`src/rtl/nrda_pkg.sv`:
```
// Shared types and sizing helpers for the nrda_seq_div sequential divider.
// Latency: n/a (declarations only).
// Backpressure: n/a (declarations only).
//
// Contents:
//   state_t    - divider control states
//   calc_n     - clocks spent in CALC for a given width / iterations-per-clock
//   calc_cnt_w - width of the CALC iteration counter, sized to hold 0..N
package nrda_pkg;

   typedef enum logic [1:0] {
      IDLE = 2'd0,
      CALC = 2'd1,
      CORR = 2'd2,
      DONE = 2'd3
   } state_t;

   function automatic int calc_n(input int width, input int steps);
      return width / steps;
   endfunction

   function automatic int calc_cnt_w(input int width, input int steps);
      return $clog2((width / steps) + 1);
   endfunction

endpackage

```
`src/rtl/nrda_seq_div_step.sv`:
```
// One non-restoring division iteration on the partial remainder P and dividend A.
// Latency: purely combinational.
// Backpressure: none; chained STEPS_PER_CYCLE times inside nrda_seq_div.
//
// Ports:
//   p      - partial remainder, WIDTH+1 bits, two's complement
//   a      - dividend / quotient shift register
//   d      - divisor magnitude
//   p_nxt  - partial remainder after this iteration
//   a_nxt  - A shifted left with the new quotient bit inserted at bit 0
module nrda_step #(
   parameter int WIDTH = 32
) (
   input  logic [WIDTH:0]   p,
   input  logic [WIDTH-1:0] a,
   input  logic [WIDTH-1:0] d,
   output logic [WIDTH:0]   p_nxt,
   output logic [WIDTH-1:0] a_nxt
);

   logic [WIDTH:0] shifted;
   logic [WIDTH:0] d_ext;

   // {P, A[MSB]} is WIDTH+2 bits in principle; keeping only WIDTH+1 bits is
   // safe because the true result of the add/subtract lies in [-D, D), which
   // fits, so modular arithmetic gives the exact value.
   assign shifted = {p[WIDTH-1:0], a[WIDTH-1]};
   assign d_ext   = {1'b0, d};

   always_comb begin
      p_nxt = shifted - d_ext;
      if (p[WIDTH]) begin
         p_nxt = shifted + d_ext;
      end
      a_nxt = {a[WIDTH-2:0], ~p_nxt[WIDTH]};
   end

endmodule

```
`src/rtl/nrda_seq_div.sv`:
```
// Sequential non-restoring divider: q = x / y, r = x % y, STEPS_PER_CYCLE bits per clock.
// Latency: WIDTH/STEPS_PER_CYCLE + 2 edges from accept to out_valid; 1 edge for y == 0.
// Backpressure: result held in DONE until out_ready; in_ready only asserted in IDLE.
//
// Ports:
//   clk, rst_n            - rising-edge clock, asynchronous active-low reset
//   in_valid / in_ready   - operand handshake; x, y (and sgn) sampled on accept only
//   out_valid / out_ready - result handshake; q, r, div_by_zero stable while waiting
//   div_by_zero           - result came from y == 0 (q = all ones, r = x)
//   sgn                   - two's complement operands; exists only with NRDA_SIGNED_EN
//
// Optional feature macro: NRDA_SIGNED_EN (signed mode, truncating toward zero).
module nrda_seq_div
   import nrda_pkg::*;
#(
   parameter int WIDTH           = 32,
   parameter int STEPS_PER_CYCLE = 1
) (
   input  logic             clk,
   input  logic             rst_n,
   input  logic             in_valid,
   output logic             in_ready,
   input  logic [WIDTH-1:0] x,
   input  logic [WIDTH-1:0] y,
`ifdef NRDA_SIGNED_EN
   input  logic             sgn,
`endif
   output logic             out_valid,
   input  logic             out_ready,
   output logic [WIDTH-1:0] q,
   output logic [WIDTH-1:0] r,
   output logic             div_by_zero
);

   localparam int N  = calc_n(WIDTH, STEPS_PER_CYCLE);
   localparam int CW = calc_cnt_w(WIDTH, STEPS_PER_CYCLE);
   localparam logic [CW-1:0] LAST_CNT = CW'(N - 1);

   if (WIDTH < 4 || (WIDTH % 2) != 0) begin : g_bad_width
      $error("nrda_seq_div: WIDTH must be >= 4 and even");
   end
   if (!(STEPS_PER_CYCLE == 1 || STEPS_PER_CYCLE == 2 || STEPS_PER_CYCLE == 4) ||
       (WIDTH % STEPS_PER_CYCLE) != 0) begin : g_bad_steps
      $error("nrda_seq_div: STEPS_PER_CYCLE must be 1, 2 or 4 and divide WIDTH");
   end

   state_t state_q, state_d;

   logic [WIDTH:0]   p_q;
   logic [WIDTH-1:0] a_q;
   logic [WIDTH-1:0] d_q;
   logic [CW-1:0]    cnt_q;
   logic [WIDTH-1:0] q_q;
   logic [WIDTH-1:0] r_q;
   logic             dz_q;

   logic             y_zero;
   logic [WIDTH-1:0] a_init;
   logic [WIDTH-1:0] d_init;
   logic [WIDTH:0]   p_fix;
   logic [WIDTH-1:0] q_fin;
   logic [WIDTH-1:0] r_fin;

   assign y_zero = (y == '0);

   // ------------------------------------------------------------------
   // Operand preparation and final sign correction
   // ------------------------------------------------------------------
   // The core always divides magnitudes; signed mode remembers which of
   // the two results must be negated once the division is finished.
`ifdef NRDA_SIGNED_EN
   logic x_neg, y_neg;
   logic neg_q_q, neg_r_q;

   assign x_neg  = sgn & x[WIDTH-1];
   assign y_neg  = sgn & y[WIDTH-1];
   // The most-negative value negates to itself, which read as unsigned is
   // exactly its magnitude, so it needs no special case.
   assign a_init = x_neg ? (~x + 1'b1) : x;
   assign d_init = y_neg ? (~y + 1'b1) : y;
`else
   assign a_init = x;
   assign d_init = y;
`endif

   // A negative final remainder is restored by adding D back once.
   always_comb begin
      p_fix = p_q;
      if (p_q[WIDTH]) begin
         p_fix = p_q + {1'b0, d_q};
      end
`ifdef NRDA_SIGNED_EN
      q_fin = neg_q_q ? (~a_q + 1'b1) : a_q;
      r_fin = neg_r_q ? (~p_fix[WIDTH-1:0] + 1'b1) : p_fix[WIDTH-1:0];
`else
      q_fin = a_q;
      r_fin = p_fix[WIDTH-1:0];
`endif
   end

   // ------------------------------------------------------------------
   // Iteration chain: STEPS_PER_CYCLE non-restoring steps per clock
   // ------------------------------------------------------------------
   logic [STEPS_PER_CYCLE:0][WIDTH:0]   p_chain;
   logic [STEPS_PER_CYCLE:0][WIDTH-1:0] a_chain;

   assign p_chain[0] = p_q;
   assign a_chain[0] = a_q;

   for (genvar i = 0; i < STEPS_PER_CYCLE; i++) begin : g_step
      nrda_step #(
         .WIDTH (WIDTH)
      ) u_step (
         .p     (p_chain[i]),
         .a     (a_chain[i]),
         .d     (d_q),
         .p_nxt (p_chain[i+1]),
         .a_nxt (a_chain[i+1])
      );
   end

   // ------------------------------------------------------------------
   // Control FSM
   // ------------------------------------------------------------------
   always_ff @(posedge clk or negedge rst_n) begin
      if (!rst_n) begin
         state_q <= IDLE;
      end else begin
         state_q <= state_d;
      end
   end

   always_comb begin
      state_d   = state_q;
      in_ready  = 1'b0;
      out_valid = 1'b0;
      unique case (state_q)
         IDLE: begin
            in_ready = 1'b1;
            if (in_valid) begin
               state_d = y_zero ? DONE : CALC;
            end
         end
         CALC: begin
            if (cnt_q == LAST_CNT) begin
               state_d = CORR;
            end
         end
         CORR: begin
            state_d = DONE;
         end
         DONE: begin
            out_valid = 1'b1;
            // Returning to IDLE here (rather than accepting directly) is what
            // forces a one-cycle gap between a retire and the next accept.
            if (out_ready) begin
               state_d = IDLE;
            end
         end
         default: begin
            state_d = IDLE;
         end
      endcase
   end

   // ------------------------------------------------------------------
   // Datapath registers
   // ------------------------------------------------------------------
   always_ff @(posedge clk or negedge rst_n) begin
      if (!rst_n) begin
         p_q     <= '0;
         a_q     <= '0;
         d_q     <= '0;
         cnt_q   <= '0;
         q_q     <= '0;
         r_q     <= '0;
         dz_q    <= 1'b0;
`ifdef NRDA_SIGNED_EN
         neg_q_q <= 1'b0;
         neg_r_q <= 1'b0;
`endif
      end else begin
         unique case (state_q)
            IDLE: begin
               if (in_valid) begin
                  p_q   <= '0;
                  a_q   <= a_init;
                  d_q   <= d_init;
                  cnt_q <= '0;
`ifdef NRDA_SIGNED_EN
                  neg_q_q <= x_neg ^ y_neg;
                  neg_r_q <= x_neg;
`endif
                  // Divide-by-zero skips the iteration entirely.
                  if (y_zero) begin
                     q_q  <= '1;
                     r_q  <= x;
                     dz_q <= 1'b1;
                  end
               end
            end
            CALC: begin
               p_q   <= p_chain[STEPS_PER_CYCLE];
               a_q   <= a_chain[STEPS_PER_CYCLE];
               cnt_q <= cnt_q + 1'b1;
            end
            CORR: begin
               p_q  <= p_fix;
               q_q  <= q_fin;
               r_q  <= r_fin;
               dz_q <= 1'b0;
            end
            DONE: begin
               // Results held until the consumer takes them.
            end
            default: begin
            end
         endcase
      end
   end

   assign q           = q_q;
   assign r           = r_q;
   assign div_by_zero = dz_q;

endmodule

```
`config.mk`:
```
export PLATFORM = ihp-sg13g2
export DESIGN_NAME = nrda_seq_div
export DESIGN_NICKNAME = d
export VERILOG_FILES = /design/src/rtl/nrda_pkg.sv /design/src/rtl/nrda_seq_div_step.sv /design/src/rtl/nrda_seq_div.sv
export SDC_FILE = /design/constraint.sdc
export NUM_CORES = 1
export LEC_CHECK = 0
export ABC_CLOCK_PERIOD_IN_PS = 3760
export BUFFER_PORTS_ARGS = -buffer_cell sg13g2_buf_2
export CAP_MARGIN = 20
export CORE_UTILIZATION = 33
export DETAILED_ROUTE_END_ITERATION = 6
export GPL_TIMING_DRIVEN = 0
export HOLD_SLACK_MARGIN = 0.02
export PLACE_DENSITY = 0.49
export SLEW_MARGIN = 0
export SYNTH_ARGS = -nofsm -noshare
export SYNTH_HDL_FRONTEND = slang
export SYNTH_SLANG_ARGS = --single-unit
```
`constraint.sdc`:
```
create_clock -name clk -period 3.76 [get_ports clk]
set_input_delay 0.188 -clock clk [delete_from_list [all_inputs] [get_ports clk]]
set_output_delay 0.188 -clock clk [all_outputs]
set_load 0.03 [all_outputs]
```
==> flow_summary.ini, run 1 <==
[status]
violations = max-fanout violations
status = finished, violations left

[placed_design]
post-place-ws_ns = -0.0315
hpwl_um = 51200
gp_congestion = 0.483
placed_cells = 1845
port_buffers = 134

[cells_and_area]
fillers = 4236
n_antenna_cell = 0
fin_nets = 2011
drive_gt1_frac = 0.120
final_cell_mix = buf_1 (241), nand2_1 (195), o21ai_1 (174), dfrbpq_1 (170), buf_2 (152)
layout_commonest_cell = buf_1
final_util = 0.405
synthToLayoutAreaGrowth_pct = 20.2
instances_no_fill = 1951

[synth]
yosys.area.top_type = dfrbpq_1
synth.distinct_cells = 37
ys_seq_elements = 170
synth_top_area_frac = 0.380
syn_nets = 1655
netlist_area_um2 = 21900
synth_seq_area_share = 0.380
yosys_warnings = 1
netlist_top_cells_area = dfrbpq_1 (38%), xnor2_1 (8.1%), o21ai_1 (7.2%), nand2_1 (6.5%), a21oi_1 (4.3%)
avgSynthCellArea_um2 = 13.8
synthCells = 1587

[route]
wl_per_cell_um = 32.2
wl_metal2_um = 31200
drt_iter0_markers = 672
route.metal4.wl_um = 1910
first_pass_iters = 5
vias = 12200
wl_um = 62700
drc = 0
via_per_inst = 6.28
ant_nets = 0
wl_metal3_um = 29400

[timing]
tns_ns = 0
worst_slew_pin_slew_ns = 0.504
fin_ws_ns = 0.305
fin_crit_sh = 0.919
finalHoldViolCount = 0
min_period_ns = 3.46
slew_viol_final = 0
slew_headroom = 0.799
final.setup_skew_ns = 0.0103
max_freq_mhz = 289
rsz0062_at_grt = false
setup_viol_count_final = 0
drv_fanout = 1

[grt]
grt_pass1_vias = 12300
grt_pass1_wl_um = 91900
grt_overflow = 0
grt_use_total = 0.0953
grt_max_degree = 17
antenna_found_initial = 0

[worst_setup_path]
path_class = flop to flop
end_kind = flop
crit_required_ns = 3.99
cp-start-kind = flop
cp_max_fo = 8
arrival_ns = 3.69

[clocking]
h-tree-depth = 5
path_clk_slew_ns = 0.03
cts.path.max_buffers = 3
clk_latency_ns = 0.38
root_buffer = buf_8
cts_sinks = 170
cts_tree = done
cts_made_buffers = 49

[floorplan]
ioPinCount = 135
tap_cells = 0
core_um2 = 65200
die_width_um = 293
dieArea_um2 = 85700
num_rows = 67
fp.dieH_um = 293
start_util = 0.336

[power]
p_sw_mw = 4.63
power_density_nw_per_um2 = 453
internal-power_mw = 7.31
ir_drop_uv = 11200
p_seq_frac = 0.296
clkPwrFrac = 0.161
swShare = 0.387
power_frac_comb = 0.544
p_leak_nw = 2550
total_power_mw = 11.9

[flow_run]
maxCapViolCount = 0

[hold_path]
min_path_type = primary input to flop
[final timing paths]
path	depth (start not counted)	end	startpoint	slack [ns]
max	21	a_q[0]$_DFFE_PN0P_	d_q[3]$_DFFE_PN0P_	0.30
min	2	d_q[29]$_DFFE_PN0P_	y[29]	0.05
max reg2reg	21	a_q[0]$_DFFE_PN0P_	d_q[3]$_DFFE_PN0P_	0.30
min reg2reg	2	q[5]$_DFFE_PN0P_	q[5]$_DFFE_PN0P_	0.28
max in group asynchronous	6	q[12]$_DFFE_PN0P_	rst_n	2.70
min in group asynchronous	2	p_q[14]$_DFFE_PN0P_	rst_n	0.25
[per-layer routing]
| layer | part of all wire | track usage | vias up |
|---|---|---|---|
| Metal2 | 0.50 | 0.227 | 5695 |
| Metal4 | 0.030 | 0.000798 | 8 |
| Metal3 | 0.47 | 0.159 | 286 |
| Metal1 | - | - | 6255 |
| Metal5 | 0.0030 | 0.000847 | - |
[repair_timing]
action / 4_1_cts / 5_1_grt
setup buffers: 0 / 2
pin swaps: 0 / 1
hold buffers: 45 / 0
gates resized for setup: 1 / 3
endpoints found under the setup margin: 2 / 4
endpoints found under the hold margin: 45 / 0
[registers in the layout (all words and copies together) (netlist names)]
register	count
a_q	32
cnt_q	6
d_q	32
div_by_zero	1
p_q	33
q	32
r	32
state_q	2
[cells in the mapped netlist]
cell type  count
nor3_2         1
xor2_1        21
o21ai_1      174
nand3b_1       3
and2_1        26
xnor2_1      122
buf_1        120
buf_4          7
a22oi_1       85
nor4_1        18
nand2b_2       1
inv_2          3
a21oi_1      104
inv_1        115
nor2_1       107
or2_1         24
mux2_1        41
a21oi_2        3
nand4_1       23
a221oi_1      20
buf_2         14
nand2_2        2
dfrbpq_1     170
nor2b_1       15
nand2_1      195
nand2b_1      16
nor2_2         3
nor3_1        45
and3_1        12
or3_1          9
a21o_2         1
nand3_1       47
and4_1         5
or4_1          5
buf_8          6
nor4_2         5
a21o_1        19
[cell families (layout without fill, tap and decap cells)]
kind of cell	Yosys count	after routing	share of synthesized area
and+or+nand+nor	562	562	0.221
buffers and inverters	265	629	0.0862
muxes	41	41	0.0339
xor gates and xnor gates	143	143	0.0947
AOI/OAI and AO/OA	406	406	0.184
DFF	170	170	0.380
[power by group through the flow]
stage / combinational (mW) / clock, mW / sequential (mW)
after floorplan: 4.76 / 0 / 3.57
after global placement: 6.11 / 0 / 3.56
after detailed placement: 6.36 / 0 / 3.55
after CTS: 6.41 / 1.94 / 3.53
after global routing: 7.18 / 2.03 / 3.57
final: 6.49 / 1.92 / 3.53
[final cells by class]
type	instances	area [µm²]	share of cell area
Multi-Input combinational cell	1152	11700	0.444
Sequential cell	170	8330	0.316
Clock buffer	49	1500	0.0571
Clock inverter	10	54.4	0.00206
Buffer	147	1240	0.0471
Timing Repair Buffer	305	2880	0.109
Inverter	118	648	0.0246
[per-stage QoR]
stage / area, µm² / hold slack [ns]
6_report: 26400 / 0.0483
5_1_grt: 26400 / 0.0220
4_1_cts: 26300 / 0.0223
3_5_place_dp: 24000 / 0.277
3_3_place_gp: 23100 / 0.273
2_1_floorplan: 21900 / 0.270
[worst max-delay path, stage by stage, from the launching register on]
cell and delay (ns):
dfrbpq_1 0.18, buf_8 0.08, buf_1 0.15, or4_1 0.24
buf_4 0.11, nor2_2 0.09, buf_8 0.10, buf_1 0.20
a21oi_1 0.12, a221oi_1 0.22, a21oi_1 0.15, nand4_1 0.13
nand2_1 0.14, or4_1 0.26, a22oi_1 0.11, o21ai_1 0.16
nand3_1 0.07, nand4_1 0.23, nand4_1 0.11, nand4_1 0.16
xnor2_1 0.16, a221oi_1 0.14
No activity file was read; power rests on OpenSTA's default activity.
==> run 2: changes to the inputs <==
--- a/config.mk
+++ b/config.mk
@@ -12,8 +12,9 @@
 export DETAILED_ROUTE_END_ITERATION = 6
 export GPL_TIMING_DRIVEN = 0
 export HOLD_SLACK_MARGIN = 0.02
-export PLACE_DENSITY = 0.49
+export PLACE_DENSITY = 0.48
 export SLEW_MARGIN = 0
 export SYNTH_ARGS = -nofsm -noshare
 export SYNTH_HDL_FRONTEND = slang
+export SYNTH_HIERARCHICAL = 1
 export SYNTH_SLANG_ARGS = --single-unit
==> run 2 against run 1 <==
  * The flow finishes with violations (max-fanout violations, negative setup slack)
  * Die area up 5.9%
  * Worst setup slack worse by 0.34 ns
  * Sequential share of layout area down 2.8 points
  * Combinational power up 27%
  * Sequential cell count unchanged
  * Total power up 18%
  * First-iteration DRC count down 1.8%
  * Critical path depth up 10
  * Register-to-register slack worse by 0.34 ns
  * Synthesized area up 6.8%
  * Global-route usage up 0.31 points
  * Via count up 8.7%
  * Critical endpoint unchanged
==> flow_summary.ini, run 2 <==
[route]
drt_iter0_markers = 660
wl_per_cell_um = 31.9
first_pass_iters = 5
via_per_inst = 6.16
ant_nets = 0
wl_um = 69000
drc = 0
vias = 13300

[grt]
grt_pass1_wl_um = 101000
grt_max_degree = 17
antenna_found_initial = 0
grt_pass1_vias = 13600
grt_overflow = 0
grt_use_total = 0.0984

[synth]
synthMuxAreaShare = 0.0575
avgSynthCellArea_um2 = 13.8
ys_seq_elements = 170
synth_common_cells = nand2_1 (204), dfrbpq_1 (170), o21ai_1 (161)
yosys.area.top_type = dfrbpq_1
netlist_area_um2 = 23400
synth_compound_area_frac = 0.173
dominantRegCellSynth = dfrbpq_1
synth.distinct_cells = 37
synthMostInstantiatedCell = nand2_1
netlist_top_cells_area = dfrbpq_1 (36%), xnor2_1 (7.2%), nand2_1 (6.3%), o21ai_1 (6.2%), mux2_1 (5.6%)
synth_seq_area_share = 0.356
synth_comb_area_leader = simple AND/OR/NAND/NOR gates
synthXorXnorAreaFrac = 0.0992
synthCells = 1699
synth_top_area_frac = 0.356
synthSimpleGateAreaFrac = 0.217
syn_nets = 1767
yosys_warnings = 4

[power]
p_sw_mw = 5.51
p_seq_frac = 0.279
internal-power_mw = 8.59
power_density_nw_per_um2 = 487
p_leak_nw = 2750
clkPwrFrac = 0.137
swShare = 0.391
ir_drop_uv = 29500
total_power_mw = 14.1
power_frac_comb = 0.585

[clocking]
cts.path.max_buffers = 3
h-tree-depth = 5
root_buffer = buf_8
path_clk_slew_ns = 0.03
clk_latency_ns = 0.40
cts_made_buffers = 49
cts_tree = done
cts_sinks = 170

[timing]
final.setup_skew_ns = 0.0417
fin_crit_sh = 1.01
drv_fanout = 1
worst_slew_pin_slew_ns = 0.552
slew_headroom = 0.780
rsz0062_at_grt = true
min_period_ns = 3.80
finalHoldViolCount = 0
fin_ws_ns = -0.0398
max_freq_mhz = 263
slew_viol_final = 0
setup_viol_count_final = 1
tns_ns = -0.0398

[cells_and_area]
layout_commonest_cell = buf_1
fin_nets = 2223
n_antenna_cell = 0
multi_input_area_um2 = 12900
final_cell_mix = buf_1 (347), nand2_1 (203), dfrbpq_1 (167), o21ai_1 (161), buf_2 (155)
fillers = 4497
largest-register = p_q
synthToLayoutAreaGrowth_pct = 23.6
seq_area_um2 = 8330
final_util = 0.411
largest_register_ff_count = 33
drive_gt1_frac = 0.123

[worst_setup_path]
cp-start-kind = flop
cp_slowest_cell = or4_1
end_kind = flop
cp_max_fo = 8
rrSetupSlack_ns = -0.04
cp_slowest_stage_delay_ns = 0.24
path_class = flop to flop
worstReg2RegStart = d_q[0]$_DFFE_PN0P_
path_common_cell = a221oi_1
r2r_end = a_q[0]$_DFFE_PN0P_
crit_required_ns = 4.01
reg2reg_depth = 31
arrival_ns = 4.05

[status]
status = finished, violations left
violations = max-fanout violations, negative setup slack

[floorplan]
ioPinCount = 135
core_um2 = 70400
die_width_um = 301
tap_cells = 0
fp.dieH_um = 301
num_rows = 70
start_util = 0.333
dieArea_um2 = 90800

[hold_path]
min_path_cells = 2
hp-start = y[11]
min_path_type = primary input to flop
whs_endpoint = d_q[11]$_DFFE_PN0P_

[flow_run]
maxCapViolCount = 0

[placed_design]
hpwl_um = 54700
port_buffers = 134
gp_congestion = 0.514
run 2: cell count changes after synthesis, moves of 11 or more:
cell	delta
buf_1	+37
nand3_1	-13
nor3_1	+11
o21ai_1	-13
mux2_1	+31
xor2_1	+23
run 2: critical path, delay by kind of cell (launching register included):
| family | cells | cell delay [ns] |
|---|---|---|
| buffers and inverters | 11 | 1.21 |
| AND/OR/NAND/NOR | 7 | 0.76 |
| XOR/XNOR | 2 | 0.24 |
| flip-flops | 1 | 0.20 |
| multiplexers | 1 | 0.13 |
| AO/OA/AOI/OAI | 10 | 1.14 |
run 2: layer usage:
metal | wire length [µm] | track usage
Metal2 | 33600 | 0.217
Metal3 | 33600 | 0.177
Metal4 | 1800 | 0.00248
Metal5 | 25 | 0
run 2: repair_timing:
action | CTS | global route
hold buffers | 45 | 13
pin swaps | 22 | 14
hold endpoints to repair | 45 | 23
setup buffers | 95 | 30
endpoints found under the setup margin | 11 | 9
gates resized for setup | 31 | 17
run 2: worst max-delay path by stage:
stage / start / endpoint / slack [ns] / depth (start not counted)
final: d_q[0]$_DFFE_PN0P_ / a_q[0]$_DFFE_PN0P_ / -0.04 / 31
after global routing: d_q[0]$_DFFE_PN0P_ / p_q[32]$_DFFE_PN0P_ / -0.29 / 31
after CTS: p_q[32]$_DFFE_PN0P_ / a_q[0]$_DFFE_PN0P_ / -0.03 / 33
after detailed placement: p_q[32]$_DFFE_PN0P_ / a_q[0]$_DFFE_PN0P_ / -1.40 / 28
after global placement: d_q[1]$_DFFE_PN0P_ / a_q[0]$_DFFE_PN0P_ / -0.67 / 23
after floorplan: d_q[1]$_DFFE_PN0P_ / a_q[0]$_DFFE_PN0P_ / 0.53 / 24
run 2: power by group through the flow:
stage,sequential [mW],clock [mW],combinational [mW]
floorplan,4.00,0,5.45
global placement,3.95,0,7.07
detailed placement,3.95,0,7.30
CTS,3.93,1.95,7.99
global route,4.00,2.05,9.08
finish,3.93,1.93,8.24
run 2: area by class of cell:
| cell class | instances | share of cell area |
|---|---|---|
| buffer | 188 | 0.0560 |
| sequential | 170 | 0.288 |
| timing repair buffer | 407 | 0.137 |
| clock buffer | 49 | 0.0520 |
| inverter | 114 | 0.0215 |
| clock inverter | 10 | 0.00188 |
| multi-input combinational | 1225 | 0.444 |
run 2: through the flow:
step / hold slack, ns / cell area, µm² / worst slack [ns] / cells
after floorplan: 0.271 / 23400 / 0.534 / 1699
after global placement: 0.274 / 24600 / -0.673 / 1833
after detailed placement: 0.277 / 25400 / -1.40 / 1940
after CTS: 0.0218 / 28600 / -0.0305 / 2139
after global routing: 0.0457 / 28900 / -0.289 / 2163
final: 0.0560 / 28900 / -0.0398 / 2163
run 2: logic make-up after synthesis:
family	count (synthesis)
compound gates	401
flops	170
simple gates	590
mux	74
buf+inv	304
xor+xnor	160
==> run 3: changes to the inputs <==
--- a/config.mk
+++ b/config.mk
@@ -12,7 +12,7 @@
 export DETAILED_ROUTE_END_ITERATION = 6
 export GPL_TIMING_DRIVEN = 0
 export HOLD_SLACK_MARGIN = 0.02
-export PLACE_DENSITY = 0.48
+export PLACE_DENSITY_LB_ADDON = 0.2
 export SLEW_MARGIN = 0
 export SYNTH_ARGS = -nofsm -noshare
 export SYNTH_HDL_FRONTEND = slang
==> run 3 against run 2 <==
  * The flow still finishes with violations (max-fanout violations, negative setup slack)
  * Sequential share of layout area increased by 0.71 points
  * Non-clock buffer count is 78 lower
  * Die area stayed put
  * Largest cell class unchanged
  * Critical path type unchanged
  * Largest power group unchanged
  * Highest routed layer unchanged
==> flow_summary.ini, run 3 (same netlist as run 2, synthesis figures left out) <==
[cells_and_area]
seq_area_um2 = 8330
final_cell_mix = buf_1 (284), nand2_1 (204), dfrbpq_1 (167), o21ai_1 (161), buf_2 (150)
final_area_um2 = 28200
largest-register = p_q
multi_input_area_um2 = 12800
fin_nets = 2145
final_util = 0.401
n_antenna_cell = 0
fillers = 4518
layout_commonest_cell = buf_1
largest_register_ff_count = 33
drive_gt1_frac = 0.124
synthToLayoutAreaGrowth_pct = 20.7

[floorplan]
die_width_um = 301
core_um2 = 70400
dieArea_um2 = 90800
num_rows = 70
fp.dieH_um = 301
start_util = 0.333
tap_cells = 0
ioPinCount = 135

[worst_setup_path]
cp_slowest_stage_delay_ns = 0.25
cp_top_family = compound AO/OA/AOI/OAI gates
path_common_cell = a221oi_1
path_class = flop to flop
cp_max_fo = 6
arrival_ns = 4.04
worst-path-buf-inv = 7
end_kind = flop
crit_required_ns = 4.01
cp_slowest_cell = or4_1
cp-start-kind = flop

[status]
status = finished, violations left
violations = max-fanout violations, negative setup slack

[hold_path]
min_path_type = primary input to flop

[clocking]
cts_made_buffers = 49
cts.path.max_buffers = 3
clk_latency_ns = 0.38
root_buffer = buf_8
h-tree-depth = 5
cts_sinks = 170
path_clk_slew_ns = 0.03
cts_tree = done

[power]
p_seq_frac = 0.288
power_frac_comb = 0.568
clkPwrFrac = 0.143
internal-power_mw = 8.29
power_density_nw_per_um2 = 482
ir_drop_uv = 10500
p_leak_nw = 2790
p_sw_mw = 5.32
swShare = 0.391

[route]
drt_iter0_markers = 663
wl_per_cell_um = 31.8
vias = 13200
wl_um = 66300
ant_nets = 0
first_pass_iters = 4
drc = 0
via_per_inst = 6.31

[timing]
slew_headroom = 0.785
finalHoldViolCount = 0
drv_fanout = 1
rsz0062_at_grt = true
min_period_ns = 3.80
setup_viol_count_final = 1
max_freq_mhz = 263
fin_crit_sh = 1.01
final.setup_skew_ns = 0.0133
slew_viol_final = 0
fin_ws_ns = -0.0385
worst_slew_pin_slew_ns = 0.540

[placed_design]
port_buffers = 134
placed_cell_area_um2 = 25400
hpwl_um = 53100
gp_congestion = 0.516
post-place-ws_ns = -1.22

[grt]
grt_pass1_wl_um = 97000
grt_max_degree = 17
grt_use_total = 0.0938
grt_pass1_vias = 13100
antenna_found_initial = 0
grt_overflow = 0

[flow_run]
maxCapViolCount = 0
## run 3: cell count changes in the layout (fill, tap and decap cells not counted), sizes merged
cell	change
buf	-67
dlygate4sd3	-11
## run 3: power groups by stage
stage	clock [mW]	combinational, mW	sequential, mW
final	1.95	7.74	3.92
after global routing	2.05	8.49	3.99
after CTS	1.96	7.60	3.93
after detailed placement	0	7.27	3.95
after global placement	0	7.05	3.95
after floorplan	0	5.45	4.00
## run 3: per-stage QoR
stage | hold slack, ns | total power, mW | TNS, ns | instances
finish | 0.0367 | 13.6 | -0.0385 | 2085
global route | 0.0240 | 14.5 | -0.509 | 2085
CTS | 0.0210 | 13.5 | 0 | 2064
detailed placement | 0.276 | 11.2 | -5.62 | 1937
global placement | 0.274 | 11.0 | -1.02 | 1833
floorplan | 0.271 | 9.45 | 0 | 1699
## run 3: per-layer routing
metal	part of all wire	vias up	wire [µm]	global-route usage
Metal1	-	6634	-	-
Metal2	0.50	6204	33200	0.216
Metal3	0.47	315	31200	0.162
Metal4	0.030	6	1970	0.00178
Metal5	0.00077	-	51	0
## run 3: final timing paths
kind,cells past startpoint,slack (ns),to,start
worst max-delay path,27,-0.04,a_q[0]$_DFFE_PN0P_,d_q[0]$_DFFE_PN0P_
worst min-delay path,2,0.04,d_q[29]$_DFFE_PN0P_,y[29]
worst max register to register,27,-0.04,a_q[0]$_DFFE_PN0P_,d_q[0]$_DFFE_PN0P_
worst min register to register,2,0.28,q[24]$_DFFE_PN0P_,q[24]$_DFFE_PN0P_
max in group asynchronous,5,2.60,q[20]$_DFFE_PN0P_,rst_n
min in group asynchronous,2,0.22,p_q[1]$_DFFE_PN0P_,rst_n
## run 3: worst reg2reg max path, stage by stage (launching register included)
cell and delay, ns:
dfrbpq_2 0.20, buf_8 0.09, nor4_2 0.17, buf_8 0.13, buf_8 0.08, nor4_2 0.03
or4_1 0.23, a221oi_1 0.10, a221oi_1 0.10, buf_2 0.11, or4_1 0.25, a221oi_1 0.22
buf_4 0.17, o21ai_1 0.08, nand4_1 0.08, o21ai_1 0.07, buf_2 0.09, a221oi_1 0.16
buf_4 0.15, o21ai_1 0.08, nand4_1 0.09, nand3b_1 0.17, a21o_1 0.15, a221oi_1 0.23
xnor2_1 0.21, mux2_1 0.14, nand2_1 0.06, o21ai_1 0.04
## run 3: what timing repair did
item | 4_1_cts | 5_1_grt
setup buffers | 29 | 17
gates resized for setup | 46 | 3
hold buffers | 42 | 5
endpoints found under the setup margin | 11 | 2
hold endpoints to repair | 42 | 5
pin swaps | 32 | 24
## run 3: area by class of cell
type / count / share of cell area
Multi-Input combinational cell: 1225 / 0.455
Sequential cell: 170 / 0.295
Timing Repair Buffer: 330 / 0.116
Buffer: 187 / 0.0570
Clock buffer: 49 / 0.0532
Inverter: 114 / 0.0220
Clock inverter: 10 / 0.00193
